## config.mk

```make
export PLATFORM = asap7
export DESIGN_NAME = cdb_arbiter
export DESIGN_NICKNAME = d
export VERILOG_FILES = /design/src/rtl/rs_pkg.sv /design/src/rtl/cdb_src_fifo.sv /design/src/rtl/cdb_arbiter.sv
export SDC_FILE = /design/constraint.sdc
export NUM_CORES = 1
export LEC_CHECK = 0
export ABC_AREA = 1
export BUFFER_PORTS_ARGS = -buffer_cell BUFx2_ASAP7_75t_R
export CAP_MARGIN = 20
export CORE_UTILIZATION = 34
export CORNER = WC
export CTS_CLUSTER_SIZE = 12
export DETAILED_ROUTE_END_ITERATION = 16
export GPL_TIMING_DRIVEN = 0
export MAX_ROUTING_LAYER = M5
export PLACE_DENSITY = 0.49
export SETUP_SLACK_MARGIN = 2.0
export SYNTH_ARGS = -nofsm -noshare
export SYNTH_HDL_FRONTEND = slang
export SYNTH_SLANG_ARGS = --single-unit
```

## constraint.sdc

```tcl
# times in ps, capacitances in fF
create_clock -name clk -period 920 [get_ports clk]
set_clock_uncertainty 15 [all_clocks]
set_input_delay 92 -clock clk [delete_from_list [all_inputs] [get_ports clk]]
set_output_delay 92 -clock clk [all_outputs]
set_load 5 [all_outputs]
```

## src/rtl/rs_pkg.sv

```systemverilog
// Shared reservation-station / CDB definitions: widths, tag encodings, result entry.
// Combinational definitions only; no latency.
// No flow control lives here.
package rs_pkg;

   localparam int NUM_SRC   = 8;
   localparam int DATA_W    = 32;
   localparam int TAG_W     = 4;
   localparam int CDB_DEPTH = 2;
   localparam int SRC_W     = $clog2(NUM_SRC);

   // Tag 0 means "no producer / value ready" and never matches on the bus.
   typedef enum logic [TAG_W-1:0] {
      TAG_NONE  = 4'd0,
      TAG_ADD1  = 4'd1,
      TAG_ADD2  = 4'd2,
      TAG_ADD3  = 4'd3,
      TAG_MULT1 = 4'd4,
      TAG_MULT2 = 4'd5,
      TAG_LOAD1 = 4'd6,
      TAG_LOAD2 = 4'd7,
      TAG_LOAD3 = 4'd8
   } rs_tag_e;

   typedef struct packed {
      logic [TAG_W-1:0]  tag;
      logic [DATA_W-1:0] data;
   } cdb_ent_t;

   // CDB slot of a producer is its tag minus one.
   function automatic logic [SRC_W-1:0] tag_to_src(input logic [TAG_W-1:0] tag);
      logic [TAG_W-1:0] idx;
      idx = tag - TAG_W'(1);
      return idx[SRC_W-1:0];
   endfunction

   function automatic logic [TAG_W-1:0] src_to_tag(input logic [SRC_W-1:0] src);
      return TAG_W'(src) + TAG_W'(1);
   endfunction

endpackage

```

## src/rtl/cdb_src_fifo.sv

```systemverilog
// Per-producer result FIFO, DEPTH entries of W bits, head always presented.
// Push visible at head one edge after the write; no bypass.
// full refuses push (even with a same-cycle pop); flush empties and drops any push.
module cdb_src_fifo #(
   parameter int DEPTH = 2,
   parameter int W     = 36
) (
   input  logic         clk,
   input  logic         rst_n,
   input  logic         flush,
   input  logic         push,
   input  logic [W-1:0] push_dat,
   input  logic         pop,
   output logic         full,
   output logic         empty,
   output logic [W-1:0] head
);

   localparam int PTR_W = (DEPTH > 1) ? $clog2(DEPTH) : 1;
   localparam int CNT_W = PTR_W + 1;

   logic [W-1:0]     mem [DEPTH];
   logic [PTR_W-1:0] wr_ptr;
   logic [PTR_W-1:0] rd_ptr;
   logic [CNT_W-1:0] count;
   logic             push_ok;
   logic             pop_ok;

   assign full    = (count == CNT_W'(DEPTH));
   assign empty   = (count == '0);
   assign push_ok = push && !full && !flush;
   assign pop_ok  = pop && !empty && !flush;
   assign head    = mem[rd_ptr];

   always_ff @(posedge clk or negedge rst_n) begin
      if (!rst_n) begin
         wr_ptr <= '0;
         rd_ptr <= '0;
         count  <= '0;
      end else if (flush) begin
         wr_ptr <= '0;
         rd_ptr <= '0;
         count  <= '0;
      end else begin
         if (push_ok) wr_ptr <= wr_ptr + 1'b1;
         if (pop_ok)  rd_ptr <= rd_ptr + 1'b1;
         count <= count + CNT_W'(push_ok) - CNT_W'(pop_ok);
      end
   end

   // Storage needs no reset: count gates every read of it.
   always_ff @(posedge clk) begin
      if (push_ok) mem[wr_ptr] <= push_dat;
   end

endmodule

```

## src/rtl/cdb_arbiter.sv

```systemverilog
// CDB transmit end: buffers per-producer results, round-robin grants one per cycle.
// Push-to-broadcast minimum 2 edges; registered valid/tag/data/src outputs.
// fu_ready[i] drops when source i's FIFO is full; the bus itself never stalls.
module cdb_arbiter #(
   parameter int NUM_SRC = rs_pkg::NUM_SRC,
   parameter int DATA_W  = rs_pkg::DATA_W,
   parameter int TAG_W   = rs_pkg::TAG_W,
   parameter int DEPTH   = rs_pkg::CDB_DEPTH
) (
   input  logic                       clk,
   input  logic                       rst_n,
   input  logic                       flush,
   input  logic [NUM_SRC-1:0]         fu_valid,
   input  logic [NUM_SRC*TAG_W-1:0]   fu_tag,
   input  logic [NUM_SRC*DATA_W-1:0]  fu_data,
   output logic [NUM_SRC-1:0]         fu_ready,
   output logic                       cdb_valid,
   output logic [TAG_W-1:0]           cdb_tag,
   output logic [DATA_W-1:0]          cdb_data,
   output logic [$clog2(NUM_SRC)-1:0] cdb_src
);

   import rs_pkg::*;

   localparam int S_W   = $clog2(NUM_SRC);
   localparam int ENT_W = TAG_W + DATA_W;

   logic [NUM_SRC-1:0] fifo_full;
   logic [NUM_SRC-1:0] fifo_empty;
   logic [NUM_SRC-1:0] push;
   logic [NUM_SRC-1:0] pop;
   logic [ENT_W-1:0]   head [NUM_SRC];
   logic [S_W-1:0]     rr_ptr;
   logic [S_W-1:0]     cand;
   logic [S_W-1:0]     win_idx;
   logic               win_vld;

   assign fu_ready = ~fifo_full;
   assign push     = fu_valid & fu_ready;

   for (genvar g = 0; g < NUM_SRC; g++) begin : g_src
      cdb_src_fifo #(
         .DEPTH (DEPTH),
         .W     (ENT_W)
      ) u_fifo (
         .clk      (clk),
         .rst_n    (rst_n),
         .flush    (flush),
         .push     (push[g]),
         .push_dat ({fu_tag[g*TAG_W +: TAG_W], fu_data[g*DATA_W +: DATA_W]}),
         .pop      (pop[g]),
         .full     (fifo_full[g]),
         .empty    (fifo_empty[g]),
         .head     (head[g])
      );
   end

   // First non-empty source at or after rr_ptr, wrapping.
   always_comb begin
      win_vld = 1'b0;
      win_idx = '0;
      cand    = '0;
      for (int k = 0; k < NUM_SRC; k++) begin
         cand = S_W'((int'(rr_ptr) + k) % NUM_SRC);
         if (!win_vld && !fifo_empty[cand]) begin
            win_vld = 1'b1;
            win_idx = cand;
         end
      end
   end

   always_comb begin
      pop = '0;
      if (win_vld && !flush) pop[win_idx] = 1'b1;
   end

   always_ff @(posedge clk or negedge rst_n) begin
      if (!rst_n) begin
         cdb_valid <= 1'b0;
         cdb_tag   <= '0;
         cdb_data  <= '0;
         cdb_src   <= '0;
         rr_ptr    <= '0;
      end else if (flush) begin
         cdb_valid <= 1'b0;
         rr_ptr    <= '0;
      end else begin
         cdb_valid <= win_vld;
         if (win_vld) begin
            {cdb_tag, cdb_data} <= head[win_idx];
            cdb_src             <= win_idx;
            rr_ptr              <= (win_idx == S_W'(NUM_SRC - 1)) ? '0 : win_idx + 1'b1;
         end
      end
   end

endmodule

```

==> results of run 1 <==
-- synthesized netlist by cell type (2+ instances only) --
library cell	count
AND2x2	164
DFFASRHQNx1	75
BUFx3	24
NAND2x2	2
OAI22x1	6
INVx2	7
BUFx4f	7
NAND3x2	2
NOR3x1	63
NAND3x1	18
OAI21x1	85
AOI211x1	41
NOR2x1	472
INVx1	267
INVx3	2
NAND2x1	478
AO21x1	562
OR3x1	12
AO32x1	2
OA21x2	315
BUFx6f	6
NOR2x2	2
XOR2x2	3
BUFx4	2
DFFHQNx1	576
AND3x1	189
BUFx2	234
AOI21x1	152
OR2x2	7
-- cells by family after synthesis --
kind of cell | after synthesis | share of synthesized area (%)
AOI/OAI and AO/OA | 1163 | 24.5
xor gates and xnor gates | 4 | 0.134
buffers and inverters | 550 | 7.02
DFF | 651 | 41.1
other | 1 | 0.00915
and+or+nand+nor | 1410 | 27.2
-- worst reg2reg max path, delay by kind of cell (launching register included) --
kind | cells | stage delay [ps]
and+or+nand+nor | 7 | 303
xor gates and xnor gates | 1 | 59
buffers and inverters | 6 | 212
AOI/OAI and AO/OA | 5 | 180
DFF | 1 | 87
-- what timing repair did --
action / in CTS / in global routing
hold buffers: 858 / 12
gates cloned: 0 / 1
setup buffers: 2 / 12
hold endpoints to repair: 644 / 12
setup endpoints to repair: 29 / 38
pin swaps: 7 / 8
resized for setup: 14 / 16
-- sequential cells by signal, indices dropped and copies added (netlist names) --
name / cells
g_src.u_fifo.wr_ptr: 8
g_src.u_fifo.mem: 576
cdb_valid: 1
rr_ptr: 3
cdb_tag: 4
g_src.u_fifo.count: 16
cdb_src: 3
g_src.u_fifo.rd_ptr: 8
cdb_data: 32
-- routing by layer --
layer  up-vias  GRT usage, %
M1       15000             -
M2       22100          30.6
M3        1832          23.6
M4         302          2.52
M5           0          1.87
M6           0             -
M7           -             -
-- area by class of cell --
class                      instances  share of cell area (%)
buffer                           274                    3.59
clock buffer                      80                    3.31
clock inverter                     3                   0.140
inverter                         276                    2.03
multi-input combinational       2577                    41.2
sequential                       651                    32.5
tap                              346                    1.67
tie                               75                   0.543
timing repair buffer            1233                    15.0
-- path summary, 6_finish.rpt --
check | slack (ps) | end | cells past startpoint
worst max-delay path | 19 | cdb_data[14] | 19
worst min-delay path | 10 | g_src[5].u_fifo.mem[0][35] | 4
worst max register to register | 19 | cdb_data[14] | 19
worst min register to register | 62 | g_src[0].u_fifo.mem[1][35] | 1
max in group asynchronous | 752 | g_src[2].u_fifo.wr_ptr | 6
min in group asynchronous | 29 | cdb_src[0] | 5
-- metrics by stage --
stage                     std cells  utilization (%)
after CTS                      5490             43.1
after global routing           5515             43.3
after floorplan                3853                -
after detailed placement       4547             37.1
final                          5515             43.3
after global placement         4545             37.0
==> impl_results.md, run 1 <==
* Outcome: finished clean
* Setup CP Type: flip-flop to flip-flop
* Arr. time, crit path at 997 ps
* Syn_area_per_cell at 0.126 sq um
* Main synth FF type: DFFHQNx1
* Die H at 39.5 microns
* Core Footprint at 0.00139 sq mm
* Share of layout cells above drive strength 1 at 40.8%
* Netlist Area Pre-Place at 478 sq um
* Synth top area share at 35.1%
* Routed Antenna Nets at 0
* Hold WS at 9.93 ps
* Ant diodes at 0
* Crit end category: flip-flop
* Syn-to-layout area delta at 26.3%
* TNS Setup at 0 ps
* GRT Total Usage at 15.7%
* Critical path cell sequence: BUFx6f, BUFx12f, NOR2x1, XOR2x2, INVx1, AOI21x1, NOR2x2, NAND3x2, NOR3x2, AOI21x1, AND2x2, INVx1, OAI21x1, BUFx6f, BUFx3, AOI211x1, NOR2x1, NOR3x1, AOI21x1
* M3 wire length at 7.51 mm
* Area occupied by multi-input gates at 249 sq um
* Worst Max-Slew Pin Slew at 195 ps
* Fill cells at 7746
* Crit path from: rr_ptr[1]
* Iter 0 DRT Violations at 525
* Layout net count at 5447
* Reg clk slew, reported paths at 20 ps
* I/O pin count at 347
* Final WL at 16.1 mm
* Pre-antenna DRT Iters at 4
* Fmax at 1110 MHz
* Final Max Tran Viols at 0
* Maxcap violations at 0
* Vias at 39200
* Cell seen most often among critical-path stages: AOI21x1
* Worst slack at placement at -32.1 ps
* Post-route setup slack at 19.4 ps
* DIE AREA at 0.00156 sq mm
* Die Width at 39.5 microns
* Post-synth top area cell: DFFHQNx1
* Top sig layer: M5
* Most frequent cells in the layout: 1474 x BUFx2, 576 x DFFHQNx1, 562 x AO21x1, 478 x NAND2x1, 467 x NOR2x1
* Remaining Overflow, GRT at 0
* Synth cell types at 33
* # rows at 138
* Initial cell density of the core at 34.3%
* Hold Crit Class: primary input to flip-flop
* Number of sinks on the clock net at 651
* Synth area leaders: DFFHQNx1 35%, AO21x1 10%, NAND2x1 8.7%
* Most common cell after layout, fill and taps aside: BUFx2
* FF+latch count, synth at 651
* HPWL Detailed at 12.2 mm
* Mapped Cells at 3779
* WP data required at 1017 ps
* Final Hold Viols at 0
* Post-DR vias/cell at 7.11
* Slowest-stage cell, CP: DFFASRHQNx1
* M4 wire length at 1.20 mm
* H-tree lvl count at 2
* M2 wire length at 7.04 mm
* Slew headroom at 39.1%
* RSZ-0062 raised after global routing: false
* Post-synthesis sequential area ratio at 41.1%
* CP max stage delay at 87 ps
* Sequential cell area at 196 sq um
* Final min period at 901 ps
* CTS Root Buffer Type: BUFx8
* Tcrit/Tclk final at 97.9%
* Hold Crit Start: fu_tag[23]
* Reg-to-reg startpoint: rr_ptr[1]
* Yosys warning count at 1
* Crit path max fanout at 10
* Placed cell areas at 517 sq um
* Worst path top cell family by delay: simple AND/OR/NAND/NOR gates
* Crit path buf inv count at 6
* CTS tree: done
* CTS Buffer Depth at 3
* DRC at 0
* Mean routed wirelength per cell at 2.92 microns
* Largest net degree at the start of global routing at 34
* Crit start category: flip-flop
* Vias in the first global route at 34700
* Share of synthesized registers carrying an async set or reset at 11.5%
* Number of port buffers at 346
* Setup violators final at 0
* Fin area at 604 sq um
* CTS Buf Count at 60
* Clock Latency Late Sink at 162 ps
* First-pass GRT wire length at 22.5 mm
* Final GP Congestion at 0.663
Power of run 1 is not shown: default switching activity piles up to over one toggle a cycle in this logic, so the estimate is an artifact.
==> inputs of run 2 (changes only) <==
==> constraint.sdc (replaced) <==
# times in ps, capacitances in fF
create_clock -name clk -period 950 [get_ports clk]
set_clock_uncertainty 15 [all_clocks]
set_input_delay 95 -clock clk [delete_from_list [all_inputs] [get_ports clk]]
set_output_delay 95 -clock clk [all_outputs]
set_load 5 [all_outputs]
==> run 2 against run 1 <==
Global-route usage hardly changed. Die area stayed put. Utilization is 0.65 points lower. Via count is 1.1% lower. Setup slack better by 2.0 ps. Clock-buffer cell count stayed put. Hold slack worse by 0.13 ps. Sequential cell count stayed put. Critical endpoint is now cdb_data[10]. Largest cell class unchanged.
==> impl_results.md, run 2 (synthesis gave the netlist of run 1 again) <==
* First-pass GRT wire length at 22.5 mm
* Die H at 39.5 microns
* Post-DR vias/cell at 7.18
* Area occupied by multi-input gates at 248 sq um
* DRC at 0
* Hold Crit Class: primary input to flip-flop
* Final GP Congestion at 0.663
* Routed Antenna Nets at 0
* Critical path cell sequence: BUFx6f, BUFx4f, AOI21x1, OAI21x1, AOI21x1, NOR2x2, NAND3x2, NOR2x2, INVx2, OAI21x1, NOR2x1, OAI21x1, INVx3, NAND3x2, BUFx4f, AOI211x1, NOR3x1, AOI21x1
* Share of layout cells above drive strength 1 at 39.3%
* Tcrit/Tclk final at 97.7%
* Crit start category: flip-flop
* Fill cells at 7672
* Vias in the first global route at 34000
* Final Max Tran Viols at 0
* Fmax at 1080 MHz
* Max FFs per register at 576
* Die Width at 39.5 microns
* GRT Total Usage at 15.7%
* Inst Count DP at 4547
* Layout net count at 5332
* HPWL Detailed at 12.2 mm
* Most common cell after layout, fill and taps aside: BUFx2
* Remaining Overflow, GRT at 0
* Vias at 38800
* Final min period at 929 ps
* H-tree lvl count at 2
* Reg-to-reg startpoint: rr_ptr[0]
* Worst slack at placement at -2.06 ps
* RSZ-0062 raised after global routing: true
* Crit path from: rr_ptr[0]
* Finished Core Util at 42.6%
* Non-filler cells, final at 5400
* Register-to-Register Path Depth at 18
* Crit path max fanout at 10
* Final Hold Viols at 0
* Pre-antenna DRT Iters at 4
* Worst Max-Slew Pin Slew at 197 ps
* Core Footprint at 0.00139 sq mm
* Number of port buffers at 346
* Top reg by flops: g_src.u_fifo.mem
* I/O pin count at 347
* Hold Crit Start: fu_data[152]
* CTS Root Buffer Type: BUFx8
* # rows at 138
* Hold EP: g_src[4].u_fifo.mem[0][24]
* Maxcap violations at 0
* Slowest-stage cell, CP: DFFASRHQNx1
* Post-route setup slack at 21.5 ps
* Biggest regs: g_src.u_fifo.mem (576), cdb_data (32), g_src.u_fifo.count (16)
* Initial cell density of the core at 34.3%
* Sequential cell area at 196 sq um
* Clock Latency Late Sink at 161 ps
* Slew headroom at 38.4%
* Ant diodes at 0
* Setup violators final at 0
* Arr. time, crit path at 1024 ps
* Hold path depth at 4
* Reg clk slew, reported paths at 20 ps
* CTS Buf Count at 60
* Syn-to-layout area delta at 24.4%
* CP max stage delay at 92 ps
* Number of sinks on the clock net at 651
* DIE AREA at 0.00156 sq mm
* Reg2reg setup slack at 21 ps
* CTS Buffer Depth at 3
* Crit end category: flip-flop
* Largest net degree at the start of global routing at 34
* Most frequent cells in the layout: 1365 x BUFx2, 576 x DFFHQNx1, 562 x AO21x1, 478 x NAND2x1, 468 x NOR2x1
* Outcome: finished clean
* Reg-to-Reg End: cdb_data[10]
* WP data required at 1045 ps
* Iter 0 DRT Violations at 518
* Setup CP Type: flip-flop to flip-flop
* Final WL at 16.1 mm
* Mean routed wirelength per cell at 2.99 microns
* CTS tree: done
run 2: worst max path at each step:
stage	to	slack, ps	cells past startpoint
2_1_floorplan	cdb_data[31]	178	18
3_3_place_gp	cdb_data[10]	1	19
3_5_place_dp	cdb_data[10]	-2	18
4_1_cts	cdb_data[10]	10	17
5_1_grt	cdb_tag[3]	-3	16
6_report	cdb_data[10]	21	18
run 2: layout make-up:
| type | count | area share, % |
|---|---|---|
| Tap cell | 346 | 1.70 |
| Buffer | 274 | 3.61 |
| Clock inverter | 3 | 0.142 |
| Timing Repair Buffer | 1118 | 13.8 |
| Multi-Input combinational cell | 2577 | 41.8 |
| Tie cell | 75 | 0.552 |
| Clock buffer | 80 | 3.36 |
| Inverter | 276 | 2.06 |
| Sequential cell | 651 | 33.0 |
run 2: timing repair:
item	in CTS	in global routing
hold endpoints to repair	643	21
gates resized for setup	5	8
setup endpoints to repair	2	21
hold buffers	747	21
setup buffers	1	1
pin swaps	4	4
run 2: per-layer routing:
metal	wire (microns)	vias up	track usage (%)	part of all wire, %
M1	-	14700	-	-
M2	7050	21900	30.7	44
M3	7460	1848	23.6	46
M4	1240	303	2.64	7.7
M5	374	0	1.90	2.3
M6	0	0	-	0
M7	0	-	-	0
run 2: stage by stage:
| step | area, sq um | hold slack [ps] | setup TNS, ps |
|---|---|---|---|
| final | 595 | 9.81 | 0 |
| after global routing | 595 | 0.229 | -6.17 |
| after global placement | 517 | 61.1 | 0 |
| after floorplan | 481 | 51.8 | 0 |
| after CTS | 593 | 0.0309 | 0 |
| after detailed placement | 517 | 62.1 | -2.06 |
run 2: worst max-delay path: cells and delay by family (launching register included):
kind	cells	cell delay, ps
simple gates	6	273
compound gates	7	256
buf+inv	5	224
flops	1	92
Power of run 2 is left out for the same reason.
==> inputs of run 3 (changes only) <==
==> constraint.sdc (replaced) <==
# times in ps, capacitances in fF
create_clock -name clk -period 910 [get_ports clk]
set_clock_uncertainty 15 [all_clocks]
set_input_delay 91 -clock clk [delete_from_list [all_inputs] [get_ports clk]]
set_output_delay 91 -clock clk [all_outputs]
set_load 5 [all_outputs]
==> run 3 against run 2 <==
Non-clock buffer count grew 151. Utilization grew 0.87 points. Setup slack lost 4.5 ps. Routed wire length shrank 0.18%. Global-route usage is essentially flat.
==> impl_results.md, run 3 (synthesis gave the netlist of run 1 again) <==
* Post-DR vias/cell at 7.09
* Core Footprint at 0.00139 sq mm
* I/O pin count at 347
* Share of layout cells above drive strength 1 at 41.2%
* Tcrit/Tclk final at 98.1%
* Vias at 39300
* Hold Crit Class: primary input to flip-flop
* Most frequent cells in the layout: 1506 x BUFx2, 576 x DFFHQNx1, 562 x AO21x1, 478 x NAND2x1, 466 x NOR2x1
* DRC at 0
* Final Max Tran Viols at 0
* Final Hold Viols at 0
* Max FFs per register at 576
* GRT Total Usage at 15.7%
* First-pass GRT wire length at 22.5 mm
* Largest net degree at the start of global routing at 34
* Fill cells at 7752
* Iter 0 DRT Violations at 539
* CTS Buf Count at 60
* Slew headroom at 37.7%
* # rows at 138
* WP data required at 1005 ps
* Arr. time, crit path at 988 ps
* Biggest regs: g_src.u_fifo.mem (576), cdb_data (32), g_src.u_fifo.count (16)
* Final min period at 893 ps
* CTS Buffer Depth at 3
* H-tree lvl count at 2
* Initial cell density of the core at 34.3%
* Pre-antenna DRT Iters at 6
* Remaining Overflow, GRT at 0
* Final WL at 16.1 mm
* Setup violators final at 0
* Mean routed wirelength per cell at 2.90 microns
* Crit start category: flip-flop
* TNS Setup at 0 ps
* CTS Root Buffer Type: BUFx8
* HPWL Detailed at 12.2 mm
* Layout net count at 5483
* Number of port buffers at 346
* Die H at 39.5 microns
* Die Width at 39.5 microns
* Number of sinks on the clock net at 651
* Ant diodes at 0
* Maxcap violations at 0
* Crit path max fanout at 10
* Crit end category: flip-flop
* Top reg by flops: g_src.u_fifo.mem
* Outcome: finished clean
* Fmax at 1120 MHz
* DIE AREA at 0.00156 sq mm
* Final GP Congestion at 0.663
* Syn-to-layout area delta at 27.0%
* Routed Antenna Nets at 0
* Setup CP Type: flip-flop to flip-flop
* Clock Latency Late Sink at 161 ps
* Most common cell after layout, fill and taps aside: BUFx2
* Worst Max-Slew Pin Slew at 199 ps
* Reg clk slew, reported paths at 20 ps
* CTS tree: done
* Vias in the first global route at 34900
run 3: area by class of cell:
| cell class | instances | area, sq um | area share [%] |
|---|---|---|---|
| Tie cell | 75 | 3.28 | 0.541 |
| Clock buffer | 80 | 20.0 | 3.29 |
| Inverter | 276 | 12.3 | 2.03 |
| Tap cell | 346 | 10.1 | 1.66 |
| Clock inverter | 3 | 0.846 | 0.139 |
| Sequential cell | 651 | 196 | 32.4 |
| Multi-Input combinational cell | 2577 | 249 | 41.0 |
| Buffer | 274 | 21.8 | 3.60 |
| Timing Repair Buffer | 1269 | 93.2 | 15.4 |
run 3: worst paths after layout:
| path | start | endpoint | slack, ps | depth (start not counted) |
|---|---|---|---|---|
| setup / recovery | rr_ptr[1] | cdb_data[14] | 17 | 19 |
| hold / removal | fu_data[152] | g_src[4].u_fifo.mem[1][24] | 10 | 4 |
| setup reg to reg | rr_ptr[1] | cdb_data[14] | 17 | 19 |
| hold reg to reg | g_src[0].u_fifo.mem[1][35] | g_src[0].u_fifo.mem[1][35] | 61 | 1 |
| max in group asynchronous | rst_n | g_src[2].u_fifo.wr_ptr | 743 | 6 |
| min in group asynchronous | rst_n | cdb_src[0] | 29 | 5 |
run 3: layer usage:
layer  GRT usage (%)  wire (microns)  vias up
M1                 -               -    15000
M6                 -               0        0
M5              1.86             362        0
M2              30.6            7030    22200
M3              23.6            7490     1789
M4              2.59            1210      300
M7                 -               0        -
run 3: critical path, cell delays in order (launching register included):
cell and delay (ps):
DFFASRHQNx1 87, BUFx6f 37, BUFx12f 31, NOR2x1 19, XOR2x2 59, INVx1 23, AOI21x1 30, NOR2x2 34
NAND3x2 49, NOR3x2 47, AOI21x1 32, AND2x2 41, INVx1 15, OAI21x1 45, BUFx6f 48, BUFx4f 49
AOI211x1 39, NOR2x1 53, NOR3x1 57, AOI21x1 24
run 3: metrics by stage:
step | instances | hold WS (ps) | util, % | instance area, sq um | setup WS (ps)
CTS | 5524 | 0.0542 | 43.3 | 604 | -14.8
global route | 5551 | 0.243 | 43.5 | 607 | -0.159
detailed placement | 4547 | 62.1 | 37.1 | 517 | -42.1
global placement | 4545 | 61.1 | 37.0 | 517 | -38.9
floorplan | 3853 | 47.8 | - | 481 | 138
finish | 5551 | 9.88 | 43.5 | 607 | 17.0
run 3: timing repair:
item,in CTS,in global routing
hold endpoints to repair,644,10
hold buffers,890,10
gates resized for setup,14,21
setup buffers,4,16
pin swaps,7,10
cloned,0,1
setup endpoints to repair,36,37
Power of run 3 is left out for the same reason.
